### config.mk
export PLATFORM = asap7
export DESIGN_NAME = dmem_ctrl
export DESIGN_NICKNAME = d
export VERILOG_FILES = /design/src/rtl/dmem_ctrl.sv
export SDC_FILE = /design/constraint.sdc
export NUM_CORES = 1
export LEC_CHECK = 0
export BUFFER_PORTS_ARGS = -buffer_cell BUFx2_ASAP7_75t_R
export CAP_MARGIN = 20
export CORE_AREA = 1 1 10.2 10.4
export CORNER = TC
export DETAILED_ROUTE_END_ITERATION = 7
export DIE_AREA = 0 0 11.2 11.4
export GPL_TIMING_DRIVEN = 0
export PLACE_DENSITY_LB_ADDON = 0.05
export SLEW_MARGIN = 40
export SYNTH_ARGS = -nofsm -noshare
export SYNTH_HDL_FRONTEND = slang
export SYNTH_SLANG_ARGS = --single-unit
### constraint.sdc
# times in ps, capacitances in fF
create_clock -name clk -period 220 [get_ports clk]
set_input_delay 11 -clock clk [delete_from_list [all_inputs] [get_ports clk]]
set_output_delay 11 -clock clk [all_outputs]
set_load 0.5 [all_outputs]
### src/rtl/dmem_ctrl.sv
// Data-memory access controller: captures an EX/MEM load/store and runs the
// IDLE/ISSUE/WAIT/DONE memory handshake. The DMEM_ALIGN_CHK_EN macro enables rejection of odd addresses.
module dmem_ctrl (
  input  logic        clk,
  input  logic        rst_n,
  input  logic        memread_xm,
  input  logic        memwrite_xm,
  input  logic [15:0] addr_xm,
  input  logic [15:0] wdata_xm,
  input  logic        mem_busy,
  input  logic        mem_done,
  input  logic [15:0] mem_rdata,
  output logic        mem_en,
  output logic        mem_wr,
  output logic [15:0] mem_addr,
  output logic [15:0] mem_wdata,
  output logic        stall_mem,
  output logic [15:0] rdata_mw,
  output logic        rdata_valid,
  output logic        err_mem
);

  typedef enum logic [1:0] {S_IDLE, S_ISSUE, S_WAIT, S_DONE} state_t;

  localparam logic [3:0] TMO_LAST = 4'd15;

  state_t      state_reg, state_next;
  logic [3:0]  tmo_reg, tmo_next, tmo_inc;
  logic        err_reg, err_next;
  logic [15:0] rdata_reg, rdata_next;
  logic [15:0] addr_reg, wdata_reg;
  logic        wr_reg;
  logic        capture;
  logic        one_req, both_req, misalign, req_ok, req_bad;
  logic        mem_en_c, stall_c;

  assign one_req  = memread_xm ^ memwrite_xm;
  assign both_req = memread_xm & memwrite_xm;

`ifdef DMEM_ALIGN_CHK_EN
  assign misalign = one_req & addr_xm[0];
`else
  assign misalign = 1'b0;
`endif

  assign req_ok  = one_req & ~misalign;
  assign req_bad = both_req | misalign;
  assign tmo_inc = tmo_reg + 4'd1;

  always_comb begin
    state_next = state_reg;
    tmo_next   = tmo_reg;
    err_next   = 1'b0;
    rdata_next = rdata_reg;
    capture    = 1'b0;
    mem_en_c   = 1'b0;
    stall_c    = 1'b0;
    case (state_reg)
      S_IDLE: begin
        if (req_ok) begin
          capture    = 1'b1;
          stall_c    = 1'b1;
          state_next = S_ISSUE;
        end else if (req_bad) begin
          err_next = 1'b1;
        end
      end
      S_ISSUE: begin
        mem_en_c = 1'b1;
        stall_c  = 1'b1;
        if (!mem_busy) begin
          tmo_next   = 4'd0;
          state_next = S_WAIT;
        end
      end
      S_WAIT: begin
        stall_c = 1'b1;
        if (mem_done) begin
          if (!wr_reg) rdata_next = mem_rdata;
          state_next = S_DONE;
        end else if (tmo_inc == TMO_LAST) begin
          // Fifteenth silent WAIT cycle: give up and report a fault.
          tmo_next   = tmo_inc;
          err_next   = 1'b1;
          rdata_next = 16'h0000;
          state_next = S_DONE;
        end else begin
          tmo_next = tmo_inc;
        end
      end
      S_DONE: begin
        state_next = S_IDLE;
      end
      default: begin
        state_next = S_IDLE;
      end
    endcase
  end

  always_ff @(posedge clk or negedge rst_n) begin
    if (!rst_n) begin
      state_reg <= S_IDLE;
      tmo_reg   <= 4'd0;
      err_reg   <= 1'b0;
      rdata_reg <= 16'h0000;
      addr_reg  <= 16'h0000;
      wdata_reg <= 16'h0000;
      wr_reg    <= 1'b0;
    end else begin
      state_reg <= state_next;
      tmo_reg   <= tmo_next;
      err_reg   <= err_next;
      rdata_reg <= rdata_next;
      if (capture) begin
        addr_reg  <= addr_xm;
        wdata_reg <= wdata_xm;
        wr_reg    <= memwrite_xm;
      end
    end
  end

  assign mem_en      = mem_en_c;
  assign stall_mem   = stall_c;
  assign mem_wr      = wr_reg;
  assign mem_addr    = addr_reg;
  assign mem_wdata   = wdata_reg;
  assign rdata_mw    = rdata_reg;
  assign rdata_valid = (state_reg == S_DONE) & ~wr_reg;
  assign err_mem     = err_reg;

endmodule

==> results of run 1 <==
==> cell families (layout without fill, tap and decap cells) <==
| family | count (synthesis) | after routing |
|---|---|---|
| xor gates and xnor gates | 2 | 2 |
| DFF | 56 | 56 |
| and+or+nand+nor | 74 | 74 |
| AOI/OAI and AO/OA | 55 | 55 |
| other | 1 | 56 |
| buffers and inverters | 71 | 353 |
==> routing by layer <==
metal	vias up	share of wire, %
M1	1412	-
M2	1824	34
M3	198	51
M4	68	8.7
M5	0	5.9
M6	0	0
M7	-	0
==> cells in the mapped netlist <==
master and n:
DFFASRHQNx1 56, INVx1 55, NOR2x1 51, AO21x1 33
AO22x2 9, AO22x1 7, BUFx2 6, AND3x1 4
NAND2x1 4, AND2x2 3, BUFx3 3, OR2x2 3
BUFx4f 2, BUFx6f 2, OA21x2 2, OAI21x1 2
OR3x1 2, OR4x1 2, XNOR2x2 2, AND4x1 1
AND4x2 1, AND5x1 1, AO32x1 1, AOI21x1 1
BUFx12f 1, INVx2 1, INVx4 1, NOR3x1 1
OR3x2 1, TIEHIx1 1
==> report_power, final <==
group | switching [mW] | leakage, nW | internal [mW]
sequential | 0.109 | 9.50 | 0.493
combinational | 0.317 | 36.9 | 0.462
clock | 0.0937 | 0.750 | 0.0454
total | 0.520 | 47.1 | 1.00
==> what timing repair did <==
action | CTS | global route
hold buffers | 103 | 50
pin swaps | 15 | 3
setup buffers | 8 | 5
hold endpoints to repair | 108 | 49
gates resized for setup | 27 | 9
setup endpoints to repair | 49 | 52
gates cloned | 3 | 0
==> worst paths after layout <==
path                                from            end  slack [ps]  depth (start not counted)
setup / recovery            state_reg[1]    rdata_mw[9]         -10                          6
hold / removal                     rst_n     tmo_reg[3]          -3                          3
setup reg to reg            state_reg[1]    rdata_mw[9]         -10                          6
hold reg to reg            mem_wdata[13]  mem_wdata[13]          70                          2
max in group asynchronous          rst_n    mem_addr[5]         176                          3
min in group clk            mem_rdata[2]    rdata_mw[2]          11                          5
==> stage by stage <==
step                      worst slack [ps]  instance area [um^2]
after global placement               -20.3                  50.3
after CTS                            -9.90                  60.1
after floorplan                      -11.5                  40.6
after global routing                 -15.1                  64.5
after detailed placement             -21.7                  50.3
final                                -9.84                  64.5
==> cells in the final DEF (no fill, tap or decap), types with 2 or more instances in the layout <==
cell         instances
BUFx2              262
DFFASRHQNx1         56
TIEHIx1             56
INVx1               55
NOR2x1              49
AO21x1              33
BUFx3               20
AO22x2              14
BUFx6f               9
AND3x1               4
AND2x2               3
OR2x2                3
BUFx12f              3
NAND2x1              3
INVx5                2
XNOR2x2              2
OR4x1                2
OA21x2               2
AO22x1               2
NOR2x2               2
OR3x1                2
OAI21x1              2
==> final cells by class <==
cell class / count / share of cell area, %
tie: 56 / 3.80
timing repair buffer: 275 / 31.8
clock inverter: 1 / 0.136
buffer: 13 / 3.12
multi-input combinational: 131 / 20.2
sequential: 56 / 32.9
inverter: 57 / 4.05
clock buffer: 7 / 0.949
tap: 68 / 3.07
==> worst max-delay path: stages (launching register included) <==
cell and delay, ps:
DFFASRHQNx1 69, BUFx6f 26, INVx5 10, AND4x2 56, BUFx6f 30, NOR2x1 11
AO22x2 27
==> results.py, run 1 <==
metrics = {
    "sta": {
        "tightest_slew_ps": 179,
        "fin_ws_ps": -9.84,
        "fin_crit_sh_pct": 104,
        "period_minus_slack_ps": 230,
        "final_max_slew_viol_count": 0,
        "setup_viol": 18,
        "fmax_mhz": 4350,
        "rsz0062_at_grt": "true",
        "setup_tns_ps": -112,
        "finClkSkew_ps": 4.98,
        "hold_viol": 4,
        "fin_hold_ws_ps": -2.59,
        "slew_headroom_pct": 44.1,
    },
    "floorplan": {
        "die_area_um2": 128,
        "core_area_um2": 83.8,
        "ioPinCount": 107,
        "fp-row-count": 34,
        "die_w_um": 11.2,
        "fp.dieH_um": 11.4,
        "start_util_pct": 45.5,
    },
    "grt": {
        "gr-usage-m4_pct": 3.18,
        "grt_max_degree": 57,
        "grtUsagem2_pct": 17.4,
        "grt_pass1_wl_um": 1450,
        "overflow": 0,
        "grt_usage_pct": 8.50,
        "grt_pass1_vias": 3357,
        "grtUsagem3_pct": 17.7,
        "grt-busiest-layer": "M3",
    },
    "placement": {
        "dp_hpwl_um": 582,
        "dpl.cell_count": 488,
        "place.port_buffers": 106,
        "gp_congestion": 0.524,
    },
    "worst_hold_path": {
        "hold_class": "in2async",
    },
    "synth": {
        "synth_area_um2": 38.1,
        "synth_warnings": 1,
        "yosysSeqAreaShare_pct": 55.7,
        "synth_comb_area_leader": "simple AND/OR/NAND/NOR gates",
        "synth_top_cell_by_area": "DFFASRHQNx1",
        "avgSynthCellArea_um2": 0.147,
        "synth_area_leaders": "DFFASRHQNx1 (56%), NOR2x1 (12%), AO21x1 (7.6%)",
        "synthCells": 259,
        "synth_fa_ha_area_share_pct": 0,
        "synth-simple-area-share_pct": 17.5,
        "synth_xor_area_share_pct": 0.842,
        "synth_compound_area_share_pct": 15.2,
        "synth_cell_type_count": 30,
        "ys_ff_latch": 56,
        "synth_top_area_share_pct": 55.7,
    },
    "cts": {
        "ctsRootBufferMaster": "BUFx2",
        "clock_sinks": 56,
        "clock_latency_ps": 58,
        "cts_tree": "built",
        "cts.htree.levels": 2,
        "numCtsBuffers": 5,
        "clk_pin_slew_ps": 47,
        "clock_tree.buffer_depth": 2,
    },
    "drt": {
        "drc": 0,
        "wl_m2_um": 331,
        "m3_length_um": 495,
        "ant_nets": 0,
        "drt_first_pass_iters": 4,
        "drt-wirelength-per-cell_um": 1.46,
        "drt_iter0_markers": 127,
        "via_count": 3502,
        "wirelength_um": 968,
        "vias_per_cell": 5.27,
        "m4WireLength_um": 84,
    },
    "critical_path": {
        "crit_arrival_ps": 290,
        "cp_data_required_time_ps": 280,
        "crit_type": "reg2reg",
        "cp_max_fo": 8,
        "end_kind": "flip-flop",
        "startpoint_type": "flip-flop",
    },
    "final_layout": {
        "nets": 649,
        "fillers": 426,
        "final_util_pct": 77.0,
        "instances_no_fill": 664,
        "syn_to_final_growth_pct": 69.4,
        "drive_above_1_share_pct": 54.9,
        "seq_area_um2": 21.2,
        "multi_input_area_um2": 13.0,
        "diodes": 0,
    },
    "power_and_ir_drop": {
        "cellPowerDensity_nw_per_um2": 23600,
        "ir_worst_vdd_v": 0.00688,
        "p_leak_nw": 47.1,
        "p_total_mw": 1.52,
    },
    "status": {
        "status": "finished, violations left",
        "violations": "hold timing, setup timing",
    },
    "job": {
        "drv_cap": 0,
    },
}
No activity file was read; power rests on OpenSTA's default activity.
==> inputs of run 2 (changes only) <==
==> constraint.sdc (replaced) <==
# times in ps, capacitances in fF
create_clock -name clk -period 220 [get_ports clk]
set_input_delay 55 -clock clk [delete_from_list [all_inputs] [get_ports clk]]
set_output_delay 55 -clock clk [all_outputs]
set_load 0.5 [all_outputs]
==> run 2 against run 1 <==
- the flow finishes with violations (setup timing)
- register-to-register slack worse by 29 ps
- sequential power down 3%
- critical path depth up 2
- routed wire length down 11%
- clock-buffer cell count unchanged
- setup slack worse by 29 ps
- worst hold slack better by 8.5 ps
==> results.py, run 2 (synthesized netlist as in run 1, its figures left out) <==
metrics = {
    "status": {
        "status": "finished, violations left",
        "violations": "setup timing",
    },
    "sta": {
        "setup_viol": 56,
        "rsz0062_at_grt": "true",
        "finClkSkew_ps": 5.39,
        "fin_ws_ps": -39.1,
        "hold_viol": 0,
        "tightest_slew_ps": 181,
        "fin_crit_sh_pct": 118,
        "slew_headroom_pct": 43.5,
        "setup_tns_ps": -1260,
        "final_max_slew_viol_count": 0,
        "fmax_mhz": 3860,
        "period_minus_slack_ps": 259,
    },
    "placement": {
        "dpl_worst_slack_ps": -35.6,
        "dpl.cell_count": 488,
        "gp_congestion": 0.524,
        "place.port_buffers": 106,
        "place_area_um2": 50.3,
        "dp_hpwl_um": 582,
    },
    "cts": {
        "cts.htree.levels": 2,
        "cts_tree": "built",
        "clock_sinks": 56,
        "hold_buffers": 0,
        "clk_pin_slew_ps": 50,
        "ctsRootBufferMaster": "BUFx2",
        "clock_latency_ps": 58,
        "numCtsBuffers": 5,
        "clock_tree.buffer_depth": 2,
    },
    "critical_path": {
        "cp_max_fo": 7,
        "reg2reg_to": "rdata_mw[5]",
        "cp_data_required_time_ps": 280,
        "crit_type": "reg2reg",
        "worst-path-stages": 8,
        "critPathTopFamily": "buffers and inverters",
        "reg2regPathDepth": 8,
        "timing.critical_path.mode_cell": "BUFx6f",
        "critPathSlowestCell": "DFFASRHQNx1",
        "cp_cell_sequence": "BUFx6f, BUFx3, BUFx6f, BUFx6f, OR3x2, OR2x6, BUFx3, AO22x1",
        "rr_startpoint": "state_reg[1]",
        "cp-endpoint": "rdata_mw[5]",
        "startpoint_type": "flip-flop",
        "max_stage_delay_ps": 69,
        "path_buf_inv": 5,
        "end_kind": "flip-flop",
        "crit_arrival_ps": 319,
        "cp-startpoint": "state_reg[1]",
        "rrSetupSlack_ps": -39,
    },
    "power_and_ir_drop": {
        "ir_worst_vdd_v": 0.00768,
        "cellPowerDensity_nw_per_um2": 29200,
        "p_total_mw": 1.73,
        "p_leak_nw": 45.1,
    },
    "floorplan": {
        "fp.dieH_um": 11.4,
        "die_area_um2": 128,
        "start_util_pct": 45.5,
        "fp-row-count": 34,
        "ioPinCount": 107,
        "core_area_um2": 83.8,
        "die_w_um": 11.2,
    },
    "final_layout": {
        "final_common_cell": "BUFx3",
        "drive_above_1_share_pct": 45.3,
        "instances_no_fill": 569,
        "final_cell_mix": "BUFx3 (120), BUFx2 (61), DFFASRHQNx1 (56), TIEHIx1 (56), INVx1 (54)",
        "nets": 554,
        "diodes": 0,
        "syn_to_final_growth_pct": 55.4,
        "stdcell_area_um2": 59.2,
    },
    "job": {
        "drv_cap": 0,
    },
    "drt": {
        "vias_per_cell": 5.39,
        "drt-wirelength-per-cell_um": 1.51,
        "drt_iter0_markers": 38,
        "via_count": 3067,
        "drt_first_pass_iters": 2,
        "wirelength_um": 857,
        "ant_nets": 0,
        "drc": 0,
    },
    "grt": {
        "grt_pass1_vias": 2995,
        "grt_max_degree": 57,
        "grt_usage_pct": 7.97,
        "grt_pass1_wl_um": 1340,
        "overflow": 0,
    },
    "worst_hold_path": {
        "holdPathStages": 2,
        "hold_class": "in2reg",
    },
}
-- run 2: how the worst min path moves through the flow --
stage,end,startpoint,slack [ps]
after floorplan,err_mem,rst_n,34
after global placement,mem_wdata[13],mem_wdata[13],72
after detailed placement,mem_wdata[13],mem_wdata[13],73
after CTS,mem_wdata[6],wdata_xm[6],4
after global routing,mem_wdata[6],wdata_xm[6],0.4
final,mem_wdata[6],wdata_xm[6],6
-- run 2: worst reg2reg max path, stage by stage, from the launching register on --
cell         delay [ps]
DFFASRHQNx1          69
BUFx6f               25
BUFx3                19
BUFx6f               16
BUFx6f               15
OR3x2                38
OR2x6                33
BUFx3                22
AO22x1               25
-- run 2: cell type report --
class	count	area, um^2
inverters	57	2.61
plain buffers	13	1.85
clock buffers	7	0.612
well taps	68	1.98
clock inverters	1	0.0875
multi-input cells	131	13.0
fillers	471	24.6
repair buffers	180	15.4
flip-flops and latches	56	21.2
tie cells	56	2.45
-- run 2: through the flow --
| stage | utilization (%) | hold WS [ps] |
|---|---|---|
| 4_1_cts | 67.2 | 4.22 |
| 2_1_floorplan | - | 33.8 |
| 3_5_place_dp | 60.0 | 72.5 |
| 3_3_place_gp | 60.0 | 71.8 |
| 5_1_grt | 70.6 | 0.380 |
| 6_report | 70.6 | 5.91 |
-- run 2: power breakdown --
group	total (mW)	leakage, nW	switching, mW	internal [mW]
clock	0.138	0.750	0.0929	0.0454
combinational	1.01	34.8	0.365	0.640
sequential	0.582	9.50	0.0890	0.493
-- run 2: layer usage --
metal	wire length, um	track usage [%]
M7	0	0
M6	0	0
M5	57	3.76
M4	89	3.49
M3	410	15.2
M2	300	17.0
-- run 2: repair_timing --
| action | in CTS | in global routing |
|---|---|---|
| setup endpoints to repair | 90 | 105 |
| gates resized for setup | 43 | 46 |
| setup buffers | 45 | 24 |
| gates cloned | 5 | 0 |
| pin swaps | 6 | 3 |
==> inputs of run 3 (changes only) <==
- CELL_PAD_IN_SITES_DETAIL_PLACEMENT: unset -> 0
- CELL_PAD_IN_SITES_GLOBAL_PLACEMENT: unset -> 1
- CORE_AREA: 1 1 10.2 10.4 -> 1.2 1.2 11.6 11.8
- DIE_AREA: 0 0 11.2 11.4 -> 0 0 12.8 13
- SKIP_CTS_REPAIR_TIMING: unset -> 1
==> run 3 against run 2 <==
- the flow still finishes with violations (setup timing)
- first-iteration DRC count rose by 26%
- routed wire length rose by 5.0%
- final cell count fell by 0.18%
- combinational power fell by 6%
- clock power barely moved
==> results.py, run 3 (synthesized netlist as in run 1, its figures left out) <==
metrics = {
    "status": {
        "status": "finished, violations left",
        "violations": "setup timing",
    },
    "placement": {
        "dpl_worst_slack_ps": -36.2,
        "place.port_buffers": 106,
        "place_area_um2": 50.5,
        "dp_hpwl_um": 625,
        "gp_congestion": 0.512,
    },
    "grt": {
        "grt_usage_pct": 6.20,
        "grt_max_degree": 57,
        "overflow": 0,
        "grt_pass1_wl_um": 1310,
        "grt_pass1_vias": 2753,
    },
    "drt": {
        "drt_first_pass_iters": 3,
        "drt-wirelength-per-cell_um": 1.58,
        "via_count": 2992,
        "wirelength_um": 900,
        "ant_nets": 0,
        "vias_per_cell": 5.27,
        "drc": 0,
        "drt_iter0_markers": 48,
    },
    "floorplan": {
        "start_util_pct": 36.0,
        "fp.dieH_um": 13,
        "ioPinCount": 107,
        "fp-row-count": 38,
        "die_area_um2": 166,
        "core_area_um2": 106,
        "die_w_um": 12.8,
    },
    "power_and_ir_drop": {
        "cellPowerDensity_nw_per_um2": 28200,
        "ir_worst_vdd_v": 0.00945,
        "p_leak_nw": 45.2,
    },
    "cts": {
        "clock_tree.buffer_depth": 2,
        "clock_latency_ps": 59,
        "clk_pin_slew_ps": 45,
        "numCtsBuffers": 5,
        "ctsRootBufferMaster": "BUFx2",
        "cts_tree": "built",
        "clock_sinks": 56,
        "cts.htree.levels": 2,
    },
    "final_layout": {
        "stdcell_area_um2": 59.3,
        "fillers": 627,
        "drive_above_1_share_pct": 45.9,
        "nets": 546,
        "final_common_cell": "BUFx3",
        "final_cell_mix": "BUFx3 (105), BUFx2 (65), DFFASRHQNx1 (56), TIEHIx1 (56), INVx1 (55)",
        "syn_to_final_growth_pct": 55.6,
        "diodes": 0,
    },
    "worst_hold_path": {
        "hold_class": "in2async",
    },
    "sta": {
        "tightest_slew_ps": 62.1,
        "slew_headroom_pct": 80.6,
        "fmax_mhz": 3800,
        "period_minus_slack_ps": 263,
        "hold_viol": 0,
        "final_max_slew_viol_count": 0,
        "finClkSkew_ps": 5.43,
        "setup_viol": 57,
        "fin_crit_sh_pct": 119,
        "rsz0062_at_grt": "true",
        "setup_tns_ps": -1120,
        "fin_ws_ps": -42.9,
    },
    "critical_path": {
        "cp_max_fo": 7,
        "startpoint_type": "flip-flop",
        "end_kind": "output pin",
        "cp_data_required_time_ps": 165,
        "crit_arrival_ps": 208,
        "crit_type": "reg2out",
    },
    "job": {
        "drv_cap": 0,
    },
}
[run 3: cell count changes in the layout (fill, tap and decap cells not counted), moves of 2 or more]
cell	change
AO22x2	+7
BUFx3	-15
AO22x1	-7
BUFx12f	+2
INVx4	-2
BUFx2	+4
[run 3: per-stage QoR]
step / total power [mW] / hold WS (ps) / std cells / util, %
global route: 1.75 / -0.0703 / 568 / 56.0
finish: 1.67 / 3.74 / 568 / 56.0
CTS: 1.39 / 3.70 / 503 / 48.3
floorplan: 1.02 / 33.8 / 314 / -
detailed placement: 1.25 / 72.6 / 496 / 47.7
global placement: 1.25 / 72.8 / 496 / 47.7
[run 3: critical path, cell delays in order (launching register included)]
cell         delay, ps
DFFASRHQNx1         66
BUFx6f              25
AND3x1              28
NOR2x1              11
BUFx3               18
[run 3: power by group]
part           internal, mW  switching [mW]
Combinational         0.599           0.351
Sequential            0.493          0.0924
Clock                0.0469          0.0905
Total                  1.14           0.534
[run 3: path summary, 6_finish.rpt]
kind	to	startpoint	slack (ps)	cells after the start
max	stall_mem	state_reg[0]	-43	4
min	tmo_reg[0]	rst_n	4	2
max reg2reg	rdata_mw[11]	state_reg[1]	-36	8
min reg2reg	mem_wdata[13]	mem_wdata[13]	70	2
min in group clk	mem_addr[9]	addr_xm[9]	6	2
max in group asynchronous	mem_addr[14]	rst_n	155	3
[run 3: metal layers]
layer | track usage (%) | wire length (um)
M6 | 0 | 0
M3 | 11.4 | 411
M2 | 13.6 | 352
M5 | 3.09 | 57
M7 | 0 | 0
M4 | 2.62 | 78
[run 3: cell type report]
| cell class | count | area [um^2] | area share [%] |
|---|---|---|---|
| inverter | 57 | 2.61 | 4.40 |
| tap | 76 | 2.22 | 3.74 |
| sequential | 56 | 21.2 | 35.8 |
| timing repair buffer | 171 | 14.9 | 25.1 |
| multi-input combinational | 132 | 13.4 | 22.6 |
| tie | 56 | 2.45 | 4.13 |
| buffer | 13 | 1.87 | 3.15 |
| clock buffer | 7 | 0.642 | 1.08 |
